## src/rtl/mod_inverse_727_pkg.sv

```systemverilog
// gf727_pkg: field constants and FSM state type shared by the GF(727) inverter.
package gf727_pkg;

    localparam int unsigned Q     = 727;   // field modulus
    localparam int unsigned QBITS = 10;    // residue width
    localparam int unsigned MU    = 1442;  // floor(2^20 / Q)

    typedef logic [QBITS-1:0] res_t;

    // Exponent Q-2, scanned MSB first by the square-and-multiply loop.
    localparam res_t EXP   = 10'd725;
    localparam res_t Q_RES = res_t'(Q);

    typedef enum logic [2:0] {
        S_IDLE,
        S_SQR,
        S_MUL,
        S_CHK,
        S_DONE
    } state_t;

endpackage

```

## src/rtl/mod_inverse_727_if.sv

```systemverilog
// mod_inverse_727_if: operand/result valid-ready channels of the GF(727) inverter.
interface mod_inverse_727_if;
    import gf727_pkg::*;

    logic din_valid;
    logic din_ready;
    res_t din_a;
    logic dout_valid;
    logic dout_ready;
    res_t dout_r;
    logic zero_err;
    logic chk_fail;

    modport master (
        output din_valid, din_a, dout_ready,
        input  din_ready, dout_valid, dout_r, zero_err, chk_fail
    );

    modport slave (
        input  din_valid, din_a, dout_ready,
        output din_ready, dout_valid, dout_r, zero_err, chk_fail
    );

endinterface

```

## src/rtl/mod_inverse_727_mulred.sv

```systemverilog
// gf727_mulred: combinational 10x10 multiply with Barrett reduction mod 727.
module gf727_mulred
    import gf727_pkg::*;
(
    input  res_t a,
    input  res_t b,
    output res_t r
);

    logic [19:0] prod;
    logic [19:0] hi;
    logic [20:0] t_full;
    logic [19:0] t;
    logic [19:0] s1;
    logic [19:0] s2;
    logic [19:0] s3;

    // Barrett estimate of the quotient, then at most two corrective subtractions.
    always_comb begin
        prod   = 20'(a) * 20'(b);
        hi     = prod >> QBITS;
        t_full = 21'(hi) * 21'(MU);
        t      = 20'(t_full >> QBITS);
        s1     = prod - t * 20'(Q);
        s2     = (s1 >= 20'(Q)) ? s1 - 20'(Q) : s1;
        s3     = (s2 >= 20'(Q)) ? s2 - 20'(Q) : s2;
        r      = res_t'(s3);
    end

endmodule

```

## src/rtl/mod_inverse_727.sv

```systemverilog
// mod_inverse_727: Fermat inverse a^(Q-2) mod 727 by left-to-right square-and-multiply.
// Optional build macro MODINV_SELFCHECK_EN adds a CHK state that verifies acc*base == 1.
module mod_inverse_727
    import gf727_pkg::*;
(
    input logic              clk,
    input logic              rst,
    mod_inverse_727_if.slave bus
);

`ifdef MODINV_SELFCHECK_EN
    localparam state_t LAST_STATE = S_CHK;
`else
    localparam state_t LAST_STATE = S_DONE;
`endif

    state_t     state_q;
    state_t     state_d;
    res_t       acc_q;
    res_t       base_q;
    res_t       base_in;
    res_t       mul_b;
    res_t       mul_r;
    logic [3:0] idx_q;
    logic       zero_q;
    logic       last_bit;
    logic       exp_bit;
`ifdef MODINV_SELFCHECK_EN
    logic       chk_fail_q;
`endif

    // Operand fold, exponent bit lookup and the shared multiplier's operand mux.
    always_comb begin
        base_in  = (bus.din_a >= Q_RES) ? bus.din_a - Q_RES : bus.din_a;
        last_bit = (idx_q == 4'd0);
        exp_bit  = EXP[idx_q];
        mul_b    = (state_q == S_SQR) ? acc_q : base_q;
    end

    gf727_mulred u_mulred (
        .a (acc_q),
        .b (mul_b),
        .r (mul_r)
    );

    // State register.
    always_ff @(posedge clk) begin
        // NOTE: every clocked register uses <= so all flops sample the pre-edge values together.
        if (rst) state_q <= S_IDLE;
        else     state_q <= state_d;
    end

    // Next-state: walk EXP from bit 9 down to bit 0.
    always_comb begin
        // NOTE: default assignment first so no path through the case infers a latch.
        state_d = state_q;
        case (state_q)
            S_IDLE: if (bus.din_valid) state_d = S_SQR;
            S_SQR: begin
                if (exp_bit)       state_d = S_MUL;
                else if (last_bit) state_d = LAST_STATE;
            end
            S_MUL:  state_d = last_bit ? LAST_STATE : S_SQR;
            S_CHK:  state_d = S_DONE;
            S_DONE: if (bus.dout_ready) state_d = S_IDLE;
            default: state_d = S_IDLE;
        endcase
    end

    // Datapath: operand capture, accumulator updates and bit index.
    always_ff @(posedge clk) begin
        // NOTE: datapath registers are reset as well so the gated outputs never expose X.
        if (rst) begin
            acc_q      <= '0;
            base_q     <= '0;
            idx_q      <= '0;
            zero_q     <= 1'b0;
`ifdef MODINV_SELFCHECK_EN
            chk_fail_q <= 1'b0;
`endif
        end else begin
            case (state_q)
                S_IDLE: begin
                    if (bus.din_valid) begin
                        base_q     <= base_in;
                        acc_q      <= res_t'(1);
                        idx_q      <= 4'd9;
                        zero_q     <= (base_in == '0);
`ifdef MODINV_SELFCHECK_EN
                        chk_fail_q <= 1'b0;
`endif
                    end
                end
                S_SQR: begin
                    acc_q <= mul_r;
                    if (!exp_bit && !last_bit) idx_q <= idx_q - 4'd1;
                end
                S_MUL: begin
                    acc_q <= mul_r;
                    if (!last_bit) idx_q <= idx_q - 4'd1;
                end
`ifdef MODINV_SELFCHECK_EN
                S_CHK: chk_fail_q <= !zero_q && (mul_r != res_t'(1));
`endif
                default: ;
            endcase
        end
    end

    // Outputs: handshake flags and result fields, gated to DONE.
    always_comb begin
        bus.din_ready  = (state_q == S_IDLE);
        bus.dout_valid = (state_q == S_DONE);
        bus.dout_r     = (state_q == S_DONE) ? acc_q : '0;
        bus.zero_err   = (state_q == S_DONE) && zero_q;
`ifdef MODINV_SELFCHECK_EN
        bus.chk_fail   = (state_q == S_DONE) && chk_fail_q;
`else
        bus.chk_fail   = 1'b0;
`endif
    end

endmodule

```

## src/flat_wrapper.sv

```systemverilog
// flat-port wrapper written by rule: the top's interface ports become plain ports
module mod_inverse_727_flat import gf727_pkg::*;
  (clk, rst, bus_din_valid, bus_din_a, bus_dout_ready, bus_din_ready, bus_dout_valid, bus_dout_r, bus_zero_err, bus_chk_fail);
  mod_inverse_727_if bus_i ();
  input logic clk;
  input logic rst;
  input wire logic [$bits(bus_i.din_valid)-1:0] bus_din_valid;
  input wire logic [$bits(bus_i.din_a)-1:0] bus_din_a;
  input wire logic [$bits(bus_i.dout_ready)-1:0] bus_dout_ready;
  output wire logic [$bits(bus_i.din_ready)-1:0] bus_din_ready;
  output wire logic [$bits(bus_i.dout_valid)-1:0] bus_dout_valid;
  output wire logic [$bits(bus_i.dout_r)-1:0] bus_dout_r;
  output wire logic [$bits(bus_i.zero_err)-1:0] bus_zero_err;
  output wire logic [$bits(bus_i.chk_fail)-1:0] bus_chk_fail;
  assign bus_i.din_valid = bus_din_valid;
  assign bus_i.din_a = bus_din_a;
  assign bus_i.dout_ready = bus_dout_ready;
  assign bus_din_ready = bus_i.din_ready;
  assign bus_dout_valid = bus_i.dout_valid;
  assign bus_dout_r = bus_i.dout_r;
  assign bus_zero_err = bus_i.zero_err;
  assign bus_chk_fail = bus_i.chk_fail;
  mod_inverse_727 u_core (.clk(clk), .rst(rst), .bus(bus_i));
endmodule
```

## config.mk

```make
export PLATFORM = asap7
export DESIGN_NAME = mod_inverse_727_flat
export DESIGN_NICKNAME = d
export VERILOG_FILES = /design/src/rtl/mod_inverse_727_pkg.sv /design/src/rtl/mod_inverse_727_if.sv /design/src/rtl/mod_inverse_727_mulred.sv /design/src/rtl/mod_inverse_727.sv /design/src/flat_wrapper.sv
export SDC_FILE = /design/constraint.sdc
export NUM_CORES = 1
export LEC_CHECK = 0
export ABC_AREA = 1
export BUFFER_PORTS_ARGS = -buffer_cell BUFx2_ASAP7_75t_R
export CAP_MARGIN = 40
export CORE_ASPECT_RATIO = 0.7
export CORE_UTILIZATION = 60
export CORNER = TC
export CTS_CLUSTER_SIZE = 40
export DETAILED_ROUTE_END_ITERATION = 12
export PLACE_DENSITY = 0.84
export SYNTH_ARGS = -nofsm -noshare
export SYNTH_HDL_FRONTEND = slang
export SYNTH_SLANG_ARGS = --single-unit
```

## constraint.sdc

```tcl
# times in ps, capacitances in fF
create_clock -name clk -period 2740 [get_ports clk]
set_input_delay 137 -clock clk [delete_from_list [all_inputs] [get_ports clk]]
set_output_delay 137 -clock clk [all_outputs]
set_load 2 [all_outputs]
```

## asap7_excerpts/config.mk

```make
# Excerpt of asap7/config.mk
# The design's config.mk overrides what is set with ?=.
export DONT_USE_CELLS          = *x1p*_ASAP7* *xp*_ASAP7*
export DONT_USE_CELLS          += SDF* ICG*
export IO_PLACER_H             ?= M4
export IO_PLACER_V             ?= M5
export PLACE_DENSITY ?= 0.60
export MIN_ROUTING_LAYER       ?= M2
export MIN_CLK_ROUTING_LAYER   ?= M4
export MAX_ROUTING_LAYER       ?= M7
```

## asap7_excerpts/tech.lef

```lef
# Excerpt of asap7/lef/asap7_tech_1x_201209.lef
LAYER M2
  TYPE ROUTING ;
  DIRECTION HORIZONTAL ;
  WIDTH 0.018 ;
  PITCH 0.045 0.036 ;
END M2
LAYER M3
  TYPE ROUTING ;
  DIRECTION VERTICAL ;
  PITCH 0.036 ;
  WIDTH 0.018 ;
END M3
LAYER M4
  TYPE ROUTING ;
  DIRECTION HORIZONTAL ;
  PITCH 0.048 ;
  WIDTH 0.024 ;
END M4
LAYER M5
  TYPE ROUTING ;
  DIRECTION VERTICAL ;
  PITCH 0.048 ;
  WIDTH 0.024 ;
END M5
LAYER M6
  TYPE ROUTING ;
  DIRECTION HORIZONTAL ;
  PITCH 0.064 ;
  WIDTH 0.032 ;
END M6
LAYER M7
  TYPE ROUTING ;
  DIRECTION VERTICAL ;
  PITCH 0.064 ;
  WIDTH 0.032 ;
  TYPE ROUTING ;
  DIRECTION VERTICAL ;
END M7
# Excerpt of asap7/lef/asap7sc7p5t_28_R_1x_220121a.lef
SITE asap7sc7p5t
  CLASS CORE ;
  SIZE 0.054 BY 0.270 ;
END asap7sc7p5t
```

## asap7_excerpts/setRC.tcl

```tcl
# Excerpt of asap7/setRC.tcl
# kohm/um and fF/um, for estimates until the routed wires are extracted.
set_layer_rc -layer M2 -resistance 4.62311E-02 -capacitance 1.84542E-01
set_layer_rc -layer M3 -resistance 3.63251E-02 -capacitance 1.53955E-01
set_layer_rc -layer M4 -resistance 2.03083E-02 -capacitance 1.89434E-01
set_layer_rc -layer M5 -resistance 1.93005E-02 -capacitance 1.71593E-01
set_layer_rc -layer M6 -resistance 1.18619E-02 -capacitance 1.76146E-01
set_layer_rc -layer M7 -resistance 1.25311E-02 -capacitance 1.47030E-01
set_wire_rc -signal -resistance 3.23151E-02 -capacitance 1.73323E-01
set_wire_rc -clock -resistance 5.13971E-02 -capacitance 1.44549E-01
```

## asap7_excerpts/cells.lib

```liberty
/* Parts of the Liberty data used for synthesis and timing (excerpt, values as in the source). It
   holds, for a selection of cell families, the type with the most total area after synthesis of the
   first run. It also covers part of the worst setup path after layout of the first run. Delay
   tables are given for some arcs of that path, cut to the rows and columns near its slews and
   loads. Of an arc's conditions, only those that set its delay on the path are kept. Further tables
   are examples, with their first few index points only. All files have the units and conditions of
   the first. Other cells, attributes and tables are omitted. */
/* asap7/lib/NLDM/asap7sc7p5t_AO_RVT_TT_nldm_211120.lib.gz */
library (asap7sc7p5t_AO_RVT_TT_nldm_211120) {
  delay_model : table_lookup;
  capacitive_load_unit (1,ff);
  leakage_power_unit : "1pW";
  time_unit : "1ps";
  voltage_unit : "1V";
  nom_temperature : 25;
  nom_voltage : 0.7;
  operating_conditions (PVT_0P7V_25C) {
    process : 1;
    temperature : 25;
    voltage : 0.7;
  }
  lu_table_template (delay_template_7x7_x1) {
    variable_1 : input_net_transition;
    variable_2 : total_output_net_capacitance;
  }
  cell (AOI21x1_ASAP7_75t_R) {
    area : 0.11664;
    leakage_power () {
      value : 126.959;
    }
    pin (Y) {
      direction : output;
      function : "(!A1 * !B) + (!A2 * !B)";
      timing () {
        related_pin : "A1";
        timing_sense : negative_unate;
        timing_type : combinational;
        cell_rise (delay_template_7x7_x1) {
          index_1 ("20, 40");
          index_2 ("1.44, 2.88, 5.76");
          values ( \
            "16.4899, 22.2574, 33.635", \
            "20.1967, 27.066, 38.7575" \
          );
        }
      }
    }
    pin (A1) {
      direction : input;
      capacitance : 1.11252;
      rise_capacitance : 1.09883;
      fall_capacitance : 1.11252;
    }
    pin (A2) {
      direction : input;
      capacitance : 0.963289;
      rise_capacitance : 0.963289;
      fall_capacitance : 0.962465;
    }
    pin (B) {
      direction : input;
      capacitance : 1.13437;
      rise_capacitance : 1.13437;
      fall_capacitance : 1.1324;
    }
  }
}
/* asap7/lib/NLDM/asap7sc7p5t_INVBUF_RVT_TT_nldm_220122.lib.gz */
library (asap7sc7p5t_INVBUF_RVT_TT_nldm_211120) {
  lu_table_template (delay_template_7x7_x1) {
    variable_1 : input_net_transition;
    variable_2 : total_output_net_capacitance;
  }
  cell (INVx1_ASAP7_75t_R) {
    area : 0.04374;
    pin (Y) {
      direction : output;
      function : "!A";
      timing () {
        related_pin : "A";
        timing_sense : negative_unate;
        timing_type : combinational;
        cell_rise (delay_template_7x7_x1) {
          index_1 ("20, 40, 80, 160");
          index_2 ("1.44, 2.88, 5.76, 11.52");
          values ( \
            "15.2686, 21.1646, 32.4575, 55.0418", \
            "20.6986, 28.2361, 39.9619, 62.513", \
            "28.1233, 38.7407, 54.3196, 77.9532", \
            "38.3047, 53.061, 74.7708, 106.1" \
          );
        }
      }
    }
    pin (A) {
      direction : input;
      capacitance : 0.619928;
      rise_capacitance : 0.619928;
      fall_capacitance : 0.619647;
    }
  }
}
/* asap7/lib/NLDM/asap7sc7p5t_OA_RVT_TT_nldm_211120.lib.gz */
library (asap7sc7p5t_OA_RVT_TT_nldm_211120) {
  lu_table_template (delay_template_7x7_x1) {
    variable_1 : input_net_transition;
    variable_2 : total_output_net_capacitance;
  }
  cell (OAI21x1_ASAP7_75t_R) {
    area : 0.11664;
    leakage_power () {
      value : 140.085;
    }
    pin (Y) {
      direction : output;
      function : "(!A1 * !A2) + (!B)";
      timing () {
        related_pin : "B";
        timing_sense : negative_unate;
        timing_type : combinational;
        when : "(!A1 * A2)";
        cell_fall (delay_template_7x7_x1) {
          index_1 ("40, 80, 160");
          index_2 ("5.76, 11.52, 23.04");
          values ( \
            "34.3845, 50.7779, 83.1818", \
            "45.1841, 64.108, 96.8758", \
            "59.5788, 85.2036, 123.983" \
          );
        }
      }
    }
    pin (A1) {
      direction : input;
      capacitance : 1.1124;
      rise_capacitance : 1.1124;
      fall_capacitance : 1.09705;
    }
    pin (A2) {
      direction : input;
      capacitance : 0.952497;
      rise_capacitance : 0.952497;
      fall_capacitance : 0.952422;
    }
    pin (B) {
      direction : input;
      capacitance : 1.25069;
      rise_capacitance : 1.24855;
      fall_capacitance : 1.25069;
    }
  }
}
/* asap7/lib/NLDM/asap7sc7p5t_SIMPLE_RVT_TT_nldm_211120.lib.gz */
library (asap7sc7p5t_SIMPLE_RVT_TT_nldm_211120) {
  lu_table_template (delay_template_7x7_x1) {
    variable_1 : input_net_transition;
    variable_2 : total_output_net_capacitance;
  }
  power_lut_template (power_template_7x7_x1) {
    variable_1 : input_transition_time;
    variable_2 : total_output_net_capacitance;
  }
  cell (AND2x2_ASAP7_75t_R) {
    area : 0.08748;
    pin (Y) {
      direction : output;
      function : "(A * B)";
      timing () {
        related_pin : "B";
        timing_sense : positive_unate;
        timing_type : combinational;
        cell_fall (delay_template_7x7_x1) {
          index_1 ("40, 80");
          index_2 ("1.44, 2.88");
          values ( \
            "30.8326, 34.0313", \
            "39.9316, 43.3393" \
          );
        }
      }
    }
    pin (A) {
      direction : input;
      capacitance : 0.483326;
      rise_capacitance : 0.483326;
      fall_capacitance : 0.470103;
    }
    pin (B) {
      direction : input;
      capacitance : 0.526322;
      rise_capacitance : 0.526025;
      fall_capacitance : 0.526322;
    }
  }
  cell (FAx1_ASAP7_75t_R) {
    area : 0.20412;
    leakage_power () {
      value : 212.189;
    }
    pin (CON) {
      direction : output;
      function : "(!A * !B) + (!A * !CI) + (!B * !CI)";
      internal_power () {
        related_pin : "CI";
        when : "(!A * B)";
        rise_power (power_template_7x7_x1) {
          index_1 ("5, 10, 20");
          index_2 ("0.72, 1.44, 2.88");
          values ( \
            "0.210659, 0.211477, 0.212252", \
            "0.209169, 0.209889, 0.210842", \
            "0.204622, 0.206806, 0.208157" \
          );
        }
      }
    }
    pin (SN) {
      direction : output;
      function : "(A * B * !CI) + (A * !B * CI) + (!A * B * CI) + (!A * !B * !CI)";
      timing () {
        related_pin : "A";
        timing_sense : positive_unate;
        timing_type : combinational;
        when : "(B * !CI)";
        cell_fall (delay_template_7x7_x1) {
          index_1 ("10, 20");
          index_2 ("1.44, 2.88, 5.76");
          values ( \
            "52.9734, 79.995, 133.815", \
            "55.8425, 82.9065, 136.755" \
          );
        }
      }
    }
    pin (A) {
      direction : input;
      capacitance : 1.82696;
      rise_capacitance : 1.82329;
      fall_capacitance : 1.82696;
    }
    pin (B) {
      direction : input;
      capacitance : 1.99671;
      rise_capacitance : 1.99586;
      fall_capacitance : 1.99671;
    }
    pin (CI) {
      direction : input;
      capacitance : 1.49446;
      rise_capacitance : 1.4923;
      fall_capacitance : 1.49446;
    }
  }
  cell (NAND2x1_ASAP7_75t_R) {
    area : 0.08748;
    leakage_power () {
      value : 91.2355;
    }
    pin (Y) {
      direction : output;
      function : "(!A) + (!B)";
      timing () {
        related_pin : "A";
        timing_sense : negative_unate;
        timing_type : combinational;
        cell_fall (delay_template_7x7_x1) {
          index_1 ("20, 40, 80");
          index_2 ("1.44, 2.88, 5.76");
          values ( \
            "13.1409, 17.5877, 25.8649", \
            "16.3091, 21.5071, 30.6774", \
            "20.5129, 27.1652, 38.1793" \
          );
        }
      }
    }
    pin (A) {
      direction : input;
      capacitance : 0.990183;
      rise_capacitance : 0.990183;
      fall_capacitance : 0.953971;
    }
    pin (B) {
      direction : input;
      capacitance : 0.990331;
      rise_capacitance : 0.988843;
      fall_capacitance : 0.990331;
    }
  }
  cell (NOR2x2_ASAP7_75t_R) {
    area : 0.1458;
    pin (Y) {
      direction : output;
      function : "(!A * !B)";
      timing () {
        related_pin : "A";
        timing_sense : negative_unate;
        timing_type : combinational;
        cell_fall (delay_template_7x7_x1) {
          index_1 ("80, 160");
          index_2 ("5.76, 11.52, 23.04");
          values ( \
            "37.7358, 50.7992, 71.1425", \
            "51.1371, 69.0059, 96.1744" \
          );
        }
      }
    }
    pin (A) {
      direction : input;
      capacitance : 1.93079;
      rise_capacitance : 1.86264;
      fall_capacitance : 1.93079;
    }
    pin (B) {
      direction : input;
      capacitance : 2.05083;
      rise_capacitance : 2.05083;
      fall_capacitance : 2.04352;
    }
  }
  cell (XOR2x2_ASAP7_75t_R) {
    area : 0.16038;
    leakage_power () {
      value : 239.295;
    }
    pin (Y) {
      direction : output;
      function : "(A * !B) + (!A * B)";
    }
    pin (A) {
      direction : input;
      capacitance : 0.920837;
      rise_capacitance : 0.839147;
      fall_capacitance : 0.920837;
    }
    pin (B) {
      direction : input;
      capacitance : 0.972031;
      rise_capacitance : 0.972031;
      fall_capacitance : 0.964337;
    }
  }
}
```

# The excerpt's cells in the synthesized netlist of the first run
[synth_cell_usage]
columns = ["cell", "count", "area_um2"]
rows = [
  ["FAx1", 109, 22.249],
  ["XOR2x2", 138, 22.132],
  ["AOI21x1", 155, 18.079],
  ["NAND2x1", 162, 14.172],
  ["OAI21x1", 121, 14.113],
  ["INVx1", 300, 13.122],
  ["AND2x2", 112, 9.798],
  ["NOR2x2", 2, 0.292],
  ["types not in the excerpt (30)", 462, 53.173],
  ["all cells", 1561, 167.131],
]

# Worst setup path after layout of the first run, arc by arc
# Extracted parasitics: loads include the wires, and delays are computed at the effective capacitance, not at the whole load.
[layout_path_start]
kind = "register to register"
launch_clk_at_ps = 53.7
[layout_arcs]
columns = ["cell", "arc", "edges", "wire_delay_in_ps", "input_transition_ps", "output_load_fF", "cell_delay_ps"]
rows = [
  ["DFFHQNx1", "CLK to QN", "rise to rise", 0.0, 18.1, 14.56, 112.5],
  ["NOR2x2", "A to Y", "rise to fall", 0.9, 140.7, 15.14, 71.7],
  ["NAND2x1", "B to Y", "fall to rise", 2.2, 87.3, 2.18, 36.9],
  ["NAND2x1", "B to Y", "rise to fall", 0.2, 45.0, 8.37, 41.3],
  ["AND2x2", "B to Y", "fall to fall", 0.3, 61.7, 2.02, 37.0],
  ["FAx1", "A to SN", "fall to fall", 0.2, 14.8, 4.83, 116.3],
  ["INVx1", "A to Y", "fall to rise", 0.4, 143.1, 4.32, 60.1],
  ["NAND2x1", "A to Y", "rise to fall", 0.2, 74.3, 2.49, 24.4],
  ["AOI21x1", "A1 to Y", "fall to rise", 0.4, 28.8, 3.20, 25.6],
  ["FAx1", "B to SN", "rise to fall", 0.2, 40.2, 0.81, 49.1],
  ["INVx1", "A to Y", "fall to rise", 0.1, 35.2, 2.14, 22.8],
  ["FAx1", "B to SN", "rise to fall", 0.2, 27.7, 3.80, 100.5],
  ["[35 not listed]", "-", "-", "-", "-", "-", "-"],
  ["AND4x1", "A to Y", "rise to rise", 0.1, 14.3, 9.78, 67.6],
  ["OAI21x1", "B to Y", "rise to fall", 0.4, 95.9, 7.50, 53.7],
  ["AOI21x1", "A2 to Y", "fall to rise", 1.1, 69.7, 1.84, 27.9],
  ["INVx1", "A to Y", "rise to fall", 0.1, 32.4, 2.31, 19.6],
  ["NAND2x2", "B to Y", "fall to rise", 0.3, 23.5, 4.29, 20.8],
  ["INVx2", "A to Y", "rise to fall", 0.2, 31.0, 2.31, 13.6],
  ["NAND2x1", "B to Y", "fall to rise", 0.2, 15.4, 2.75, 20.4],
  ["NOR3x2", "A to Y", "rise to fall", 0.2, 34.2, 8.61, 30.5],
  ["OAI21x1", "A1 to Y", "fall to rise", 1.0, 48.1, 2.78, 31.7],
  ["OR2x2", "B to Y", "rise to rise", 0.1, 38.7, 1.21, 27.6],
  ["NAND2x1", "B to Y", "rise to fall", 0.1, 11.0, 1.53, 10.8],
  ["AOI21x1", "A2 to Y", "fall to rise", 0.2, 16.2, 0.84, 13.6],
]
[layout_path_end]
arrival_time_ps = 2586.8
t_required_ps = 2781.4
slack_ps = 194.6

==> results.ini, run 1 <==
[route]
drc_errors = 0
detail_route.vias_per_cell = 7.24
drt-initial-drc-count = 233
routed_wl_um = 3060
wl_m2_um = 1210
ant_nets = 0
wl_per_cell_um = 1.84
dr_wl_m4_um = 368
first_pass_iters = 4
wl_m3_um = 1450
vias = 12087

[setup_path]
cp.required_ps = 2781
crit_type = reg2reg
max_stage_delay_ps = 143
worst-path-max-fanout = 16
slowest_stage = FAx1
arrival_ps = 2587
critPathLaunchType = flop
end_kind = flop
crit_top_cell = FAx1

[placed_design]
place.port_buffers = 26
pre_cts_slack_ps = 202
dp_cells = 1661
gp_congestion = 0.634
place.detailed.hpwl_um = 2770

[die]
chipHeight_um = 16.0
design.portCount = 28
fp.dieW_um = 21.9
rows = 51
start_util_pct = 61.1
dieArea_um2 = 350
core_area_um2 = 274

[synth]
synth_comb_area_leader = simple AND/OR/NAND/NOR gates
synth-main-ff-cell = DFFHQNx1
synthArstFlopShare_pct = 0
syn-cell-area_um2 = 167
ys_seq_area_share_pct = 5.06
syn_avg_cell_area_um2 = 0.107
netlist_instances = 1561
synthXorXnorAreaFrac_pct = 16.7
synth-simple-area-share_pct = 29.4
synthAdderAreaFrac_pct = 13.9
synth_compound_area_share_pct = 25.4
ys_seq_elements = 29
ys_types = 38
syn_nets = 1684
ys_warn_count = 1

[sta]
min_period_over_period_pct = 92.9
layout_setup_ws_ps = 195
holdWs_ps = 67.7
hold_viol = 0
tns_ps = 0
fmax_mhz = 393
fin_skew_ps = 3.22
worst_slew_pin_slew_ps = 158
relSlewSlack_pct = 50.5
period_minus_slack_ps = 2545
slew_viol_final = 0
rsz0062_at_grt = false
setup_viol = 0

[global_routing]
grt_use_total_pct = 10.8
grt_max_degree = 24
grt_pass1_vias = 11230
grt.overflow.total = 0
grt_pass1_wl_um = 5210

[worst_hold_path]
hold_path.class = reg2reg

[finish]
diodes = 0
area_delta_synth_final_pct = 2.26
stdcell_count = 1669
num-nets-final = 1689
fillCellCount = 1426
layout-drive-gt1-share_pct = 24.6
ff_latch_area_um2 = 8.46
multiInputGateArea_um2 = 143

[cts]
clock-sinks = 29
cts_buffers = 5
post-cts-setup-buffers = 0
cts_tree = done
holdBufCountCts = 0
clk_pin_slew_worst_paths_ps = 20
clk_latency_ps = 55
cts_resized = 0
cts_root_buffer = BUFx4
htree_levels = 2
clock_path_buffers = 2

[run]
drv_cap = 0

[status]
outcome = complete, no violations

## cell type report
type,count,share of cell area [%]
clock buffers,8,0.580
inverters,308,7.96
multi-input cells,1194,83.6
flip-flops and latches,29,4.95
well taps,102,1.74
tie cells,1,0.0256
repair buffers,27,1.16
## cells in the final DEF (no fill, tap or decap), drive strengths merged
| cell | netlist | layout |
|---|---|---|
| AO21 | 69 | 69 |
| AND5 | 2 | 2 |
| OR2 | 15 | 15 |
| XOR2 | 141 | 141 |
| OR5 | 2 | 2 |
| FA | 109 | 109 |
| AOI211 | 1 | 1 |
| AOI22 | 1 | 1 |
| AND2 | 113 | 113 |
| NAND2 | 170 | 170 |
| TIELO | 1 | 1 |
| OA21 | 17 | 17 |
| AO32 | 8 | 8 |
| NAND3 | 25 | 25 |
| NOR3 | 11 | 11 |
| AOI21 | 155 | 155 |
| NOR2 | 144 | 144 |
| BUF | 29 | 35 |
| OR3 | 8 | 8 |
| INV | 308 | 308 |
| AO221 | 1 | 1 |
| OAI21 | 121 | 121 |
| XNOR2 | 33 | 33 |
| OA211 | 7 | 7 |
| AND3 | 31 | 31 |
| MAJ | 8 | 8 |
| DFFHQN | 29 | 29 |
| AO31 | 1 | 1 |
| AND4 | 1 | 1 |
## registers in the layout, indices dropped and copies added, names as in the netlist
| signal | count |
|---|---|
| u_core.acc_q | 10 |
| u_core.exp_bit | 1 |
| u_core.base_q | 10 |
| u_core.state_q | 3 |
| u_core.idx_q | 4 |
| u_core.zero_q | 1 |
## cells by family (layout without fill, tap and decap cells)
| family | count (synthesis) | after routing |
|---|---|---|
| simple gates | 522 | 522 |
| xor+xnor | 174 | 174 |
| buf+inv | 337 | 343 |
| flops | 29 | 29 |
| other cells | 1 | 1 |
| fa+ha+maj | 117 | 117 |
| compound gates | 381 | 381 |
## cell usage after synthesis (2+ instances only)
cell type / number / area share, %
NAND3x1: 25 / 2.4
NOR3x1: 10 / 0.96
NOR2x1: 142 / 7.4
FAx1: 109 / 13
BUFx2: 27 / 1.2
INVx1: 300 / 7.9
OR2x2: 15 / 0.79
OR3x1: 8 / 0.42
OA21x2: 17 / 1.0
XOR2x1: 3 / 0.31
XOR2x2: 138 / 13
XNOR2x2: 33 / 3.2
OAI21x1: 121 / 8.4
OA211x2: 7 / 0.49
INVx2: 7 / 0.24
NAND2x2: 8 / 0.70
OR5x1: 2 / 0.14
NOR2x2: 2 / 0.17
AND5x1: 2 / 0.14
AO21x1: 69 / 3.6
DFFHQNx1: 29 / 5.1
NAND2x1: 162 / 8.5
MAJx2: 8 / 0.63
AOI21x1: 155 / 11
AND2x2: 112 / 5.9
AO32x1: 8 / 0.56
AND3x1: 31 / 1.6
## worst max-delay path, delay by kind of cell, from the launching register on
family          cells  cell delay, ps
buf+inv            10             274
compound gates     13             357
fa+ha+maj          13            1017
flops               1             113
simple gates       18             597
xor+xnor            3             157
## worst paths after layout
| kind | slack, ps | endpoint | cells after the start | from |
|---|---|---|---|---|
| max | 195 | u_core.acc_q[1] | 57 | u_core.state_q[0] |
| min | 68 | u_core.base_q[4] | 2 | u_core.base_q[4] |
| max reg2reg | 195 | u_core.acc_q[1] | 57 | u_core.state_q[0] |
| min reg2reg | 68 | u_core.base_q[4] | 2 | u_core.base_q[4] |
## metrics by stage
step | utilization (%) | instance area [um^2]
2_1_floorplan | - | 167
3_3_place_gp | 62.1 | 170
3_5_place_dp | 62.1 | 170
4_1_cts | 62.5 | 171
5_1_grt | 62.5 | 171
6_report | 62.5 | 171
## layer usage
| layer | GRT usage [%] | vias to the layer above | part of all wire (%) |
|---|---|---|---|
| M7 | 0 | - | 0 |
| M6 | 0 | 0 | 0.033 |
| M5 | 0.954 | 4 | 1.2 |
| M4 | 2.23 | 50 | 12 |
| M3 | 20.6 | 732 | 47 |
| M2 | 28.8 | 6666 | 39 |
| M1 | - | 4635 | - |
Power of run 1 is left out: the tool's default activity adds up to more than one toggle a clock period on the data nets, which glitch-free logic cannot reach.
==> run 2, diff against run 1 <==
--- a/config.mk
+++ b/config.mk
@@ -5,7 +5,6 @@
 export SDC_FILE = /design/constraint.sdc
 export NUM_CORES = 1
 export LEC_CHECK = 0
-export ABC_AREA = 1
 export BUFFER_PORTS_ARGS = -buffer_cell BUFx2_ASAP7_75t_R
 export CAP_MARGIN = 40
 export CORE_ASPECT_RATIO = 0.7
==> results.ini, run 2 <==
[synth]
synth_area_leaders = XNOR2x2 (14%), FAx1 (13%), NOR2x1 (6.5%), INVx1 (5.1%), DFFHQNx1 (4.9%)
netlist_instances = 1528
ys_types = 51
ys_seq_elements = 29
synth-main-ff-cell = DFFHQNx1
synth_common_cells = INVx1 (204), XNOR2x2 (155), NOR2x1 (129)
synth.most_common_cell = INVx1
synth_top_area_share_pct = 14.3
syn-cell-area_um2 = 174
synthArstFlopShare_pct = 0
syn_avg_cell_area_um2 = 0.114
syn_nets = 1651
ys_warn_count = 1
ys_seq_area_share_pct = 4.87
yosys.area.top_type = XNOR2x2

[setup_path]
crit_start = u_core.state_q[0]
crit_type = reg2reg
crit_end = u_core.acc_q[7]
reg2reg_depth = 52
timing.rr.start = u_core.state_q[0]
cp.required_ps = 2792
worst-path-max-fanout = 16
crit_top_cell = FAx1
r2r_slack_ps = 153
max_stage_delay_ps = 201
slowest_stage = FAx1
arrival_ps = 2639
critPathLaunchType = flop
end_kind = flop
r2r-end = u_core.acc_q[7]

[finish]
diodes = 0
layout-drive-gt1-share_pct = 38.1
multiInputGateArea_um2 = 151
area_delta_synth_final_pct = 0.814
num-nets-final = 1630
mostFrequentLayoutCells = INVx1 (204), XNOR2x2 (155), NOR2x1 (129)
reg_top3 = u_core.acc_q: 10 flops, u_core.base_q: 10 flops, u_core.idx_q: 4 flops
fillCellCount = 1413
ff_latch_area_um2 = 8.46
final_common_cell = INVx1

[global_routing]
grt_pass1_vias = 11768
grt.overflow.total = 0
grt_pass1_wl_um = 5620
grt_use_total_pct = 11.4
grt_max_degree = 24

[status]
outcome = complete, no violations

[cts]
holdBufCountCts = 0
clk_latency_ps = 56
cts_root_buffer = BUFx4
cts_tree = done
htree_levels = 2
clk_pin_slew_worst_paths_ps = 19
post-cts-setup-buffers = 0
cts_buffers = 5
cts_resized = 0
clock-sinks = 29
clock_path_buffers = 2

[placed_design]
gp_congestion = 0.626
place.port_buffers = 26
place.detailed.hpwl_um = 2900
pre_cts_slack_ps = 173

[sta]
hold_viol = 0
layout_setup_ws_ps = 153
relSlewSlack_pct = 21.9
period_minus_slack_ps = 2587
rsz0062_at_grt = false
setup_viol = 0
tns_ps = 0
fin_skew_ps = 3.17
worst_slew_pin_slew_ps = 250
fmax_mhz = 386
min_period_over_period_pct = 94.4
slew_viol_final = 0

[route]
dr_wl_m4_um = 475
wl_m3_um = 1600
vias = 13030
drt-initial-drc-count = 375
ant_nets = 0
routed_wl_um = 3410
detail_route.vias_per_cell = 8.09
first_pass_iters = 6
drc_errors = 0
wl_per_cell_um = 2.11
wl_m2_um = 1300

[die]
fp.dieW_um = 22.3
core_area_um2 = 285
dieArea_um2 = 363
design.portCount = 28
start_util_pct = 60.9
chipHeight_um = 16.2
rows = 52

[worst_hold_path]
hold_depth = 2
hold_path.class = reg2reg

[run]
drv_cap = 0

[run 2: changes by cell type after synthesis, sizes merged, moves of 33 or more]
cell / previous run / this run
AND2: 113 / 80
AOI21: 155 / 26
INV: 308 / 206
MAJ: 8 / 45
NAND2: 170 / 67
OA21: 17 / 55
OAI21: 121 / 25
OR2: 15 / 73
OR3: 8 / 76
XNOR2: 33 / 157
XOR2: 141 / 42
[run 2: worst min path at each step]
| stage | to | from | slack (ps) |
|---|---|---|---|
| after floorplan | u_core.state_q[1] | u_core.exp_bit | 66 |
| after global placement | u_core.state_q[1] | u_core.exp_bit | 69 |
| after detailed placement | u_core.state_q[1] | u_core.exp_bit | 70 |
| after CTS | u_core.state_q[1] | u_core.exp_bit | 70 |
| after global routing | u_core.state_q[1] | u_core.exp_bit | 73 |
| final | u_core.state_q[1] | u_core.exp_bit | 71 |
[run 2: cells by family after synthesis]
logic type	count (synthesis)	share of synthesized area (%)
DFF	29	4.87
AOI/OAI and AO/OA	305	21.8
adders and majority gates	154	16.2
other	1	0.0252
buffers and inverters	266	7.93
xor gates and xnor gates	199	18.4
and+or+nand+nor	574	30.8
[run 2: critical path, delay by kind of cell, from the launching register on]
kind	cells	cell delay, ps
flops	1	56
buf+inv	7	232
compound gates	10	405
xor+xnor	4	135
simple gates	8	333
fa+ha+maj	23	1404
[run 2: stage by stage]
stage               std cells  area [um^2]  hold WS [ps]  util (%)
floorplan                1528          174          65.8         -
global placement         1604          174          68.9      61.2
detailed placement       1604          174          69.9      61.2
CTS                      1611          175          70.2      61.4
global route             1611          175          72.6      61.4
finish                   1611          175          71.2      61.4
[run 2: cell type report]
class                           instances  share of cell area, %
Sequential cell                        29                   4.83
Tie cell                                1                 0.0250
Timing Repair Buffer                   32                   1.38
Inverter                              206                   5.16
Multi-Input combinational cell       1232                   86.5
Clock buffer                            7                  0.400
Tap cell                              104                   1.73
[run 2: per-layer routing]
layer  part of all wire [%]  GRT usage [%]
M7                        0              0
M6                    0.029              0
M5                     0.82          0.723
M4                       14           2.45
M3                       47           21.7
M2                       38           30.1
Power of run 2 is left out for the same reason.
==> run 3, diff against run 2 <==
--- a/config.mk
+++ b/config.mk
@@ -12,6 +12,7 @@
 export CORNER = TC
 export CTS_CLUSTER_SIZE = 40
 export DETAILED_ROUTE_END_ITERATION = 12
+export MAX_ROUTING_LAYER = M5
 export PLACE_DENSITY = 0.84
 export SYNTH_ARGS = -nofsm -noshare
 export SYNTH_HDL_FRONTEND = slang
==> results.ini, run 3 (synthesis results as in run 2) <==
[status]
outcome = complete, no violations

[worst_hold_path]
hold_path.class = reg2reg

[finish]
fillCellCount = 1442
area_delta_synth_final_pct = 0.957
mostFrequentLayoutCells = INVx1 (204), XNOR2x2 (155), NOR2x1 (129)
reg_top3 = u_core.acc_q: 10 flops, u_core.base_q: 10 flops, u_core.idx_q: 4 flops
layout-drive-gt1-share_pct = 38.1
num-nets-final = 1630
diodes = 0
final_common_cell = INVx1

[route]
first_pass_iters = 6
ant_nets = 0
wl_per_cell_um = 2.11
detail_route.vias_per_cell = 8.08
drc_errors = 0
routed_wl_um = 3390
vias = 13027
drt-initial-drc-count = 340

[die]
fp.dieW_um = 22.3
rows = 52
core_area_um2 = 285
chipHeight_um = 16.2
design.portCount = 28
dieArea_um2 = 363
start_util_pct = 60.9

[run]
drv_cap = 0

[cts]
clk_pin_slew_worst_paths_ps = 19
holdBufCountCts = 0
clock_path_buffers = 2
post-cts-setup-buffers = 0
cts_root_buffer = BUFx4
clock-sinks = 29
cts_tree = done
cts_buffers = 5
clk_latency_ps = 56
cts_resized = 0
htree_levels = 2

[setup_path]
worst-path-max-fanout = 16
crit_end = u_core.acc_q[7]
critPathLaunchType = flop
r2r_slack_ps = 149
crit_top_cell = FAx1
slowest_stage = FAx1
max_stage_delay_ps = 139
crit_start = u_core.state_q[0]
cp.required_ps = 2793
r2r-end = u_core.acc_q[7]
end_kind = flop
arrival_ps = 2644
timing.rr.start = u_core.state_q[0]
reg2reg_depth = 59
crit_type = reg2reg

[sta]
worst_slew_pin_slew_ps = 242
fin_skew_ps = 2.86
min_period_over_period_pct = 94.6
period_minus_slack_ps = 2591
tns_ps = 0
relSlewSlack_pct = 24.2
setup_viol = 0
rsz0062_at_grt = false
slew_viol_final = 0
fmax_mhz = 386
hold_viol = 0

[global_routing]
grt_pass1_wl_um = 5620
grt_use_total_pct = 14.8
grt_max_degree = 24
grt_pass1_vias = 11683
grt.overflow.total = 0

[placed_design]
gp_congestion = 0.703
place.detailed.hpwl_um = 2880
place.port_buffers = 26

run 3: cell types whose count changed in the layout (fill, tap and decap cells not counted), sizes merged:
cell | previous run | this run
BUF | 39 | 40
run 3: worst max-delay path, delay by kind of cell (launching register included):
family | cells | cell delay, ps
flip-flops | 1 | 55
AO/OA/AOI/OAI | 16 | 538
XOR/XNOR | 4 | 159
AND/OR/NAND/NOR | 10 | 364
adder cells (fa/ha/maj) | 19 | 1159
buffers and inverters | 10 | 297
run 3: worst min-delay path by stage:
stage                               from                end  slack (ps)  cells past startpoint
after floorplan           u_core.exp_bit  u_core.state_q[1]          66                      2
after global placement    u_core.exp_bit  u_core.state_q[1]          69                      2
after detailed placement  u_core.exp_bit  u_core.state_q[1]          71                      2
after CTS                 u_core.exp_bit  u_core.state_q[1]          71                      2
after global routing      u_core.exp_bit  u_core.state_q[1]          74                      2
final                      u_core.zero_q      u_core.zero_q          73                      2
run 3: metrics by stage:
stage	utilization (%)	cell area, um^2	hold slack (ps)	setup WS [ps]	instances
finish	61.5	175	72.6	149	1612
global route	61.5	175	74.0	47.5	1612
CTS	61.5	175	71.4	163	1612
detailed placement	61.2	174	71.4	170	1604
global placement	61.2	174	68.8	228	1604
floorplan	-	174	65.8	363	1528
run 3: routing by layer:
layer	wire length (um)	GRT usage [%]	share of wire, %	up-vias
M6	0	-	0	0
M5	28	0.723	0.82	0
M4	432	2.38	13	47
M1	-	-	-	4874
M3	1580	21.5	47	819
M2	1350	30.4	40	7287
M7	0	-	0	-
run 3: area by class of cell:
type | instances | area [um^2] | share of cell area [%]
Sequential cell | 29 | 8.46 | 4.82
Multi-Input combinational cell | 1232 | 151 | 86.4
Tap cell | 104 | 3.03 | 1.73
Inverter | 206 | 9.04 | 5.15
Timing Repair Buffer | 32 | 2.42 | 1.38
Clock buffer | 8 | 0.948 | 0.540
Tie cell | 1 | 0.0437 | 0.0249
Power of run 3 is left out for the same reason.
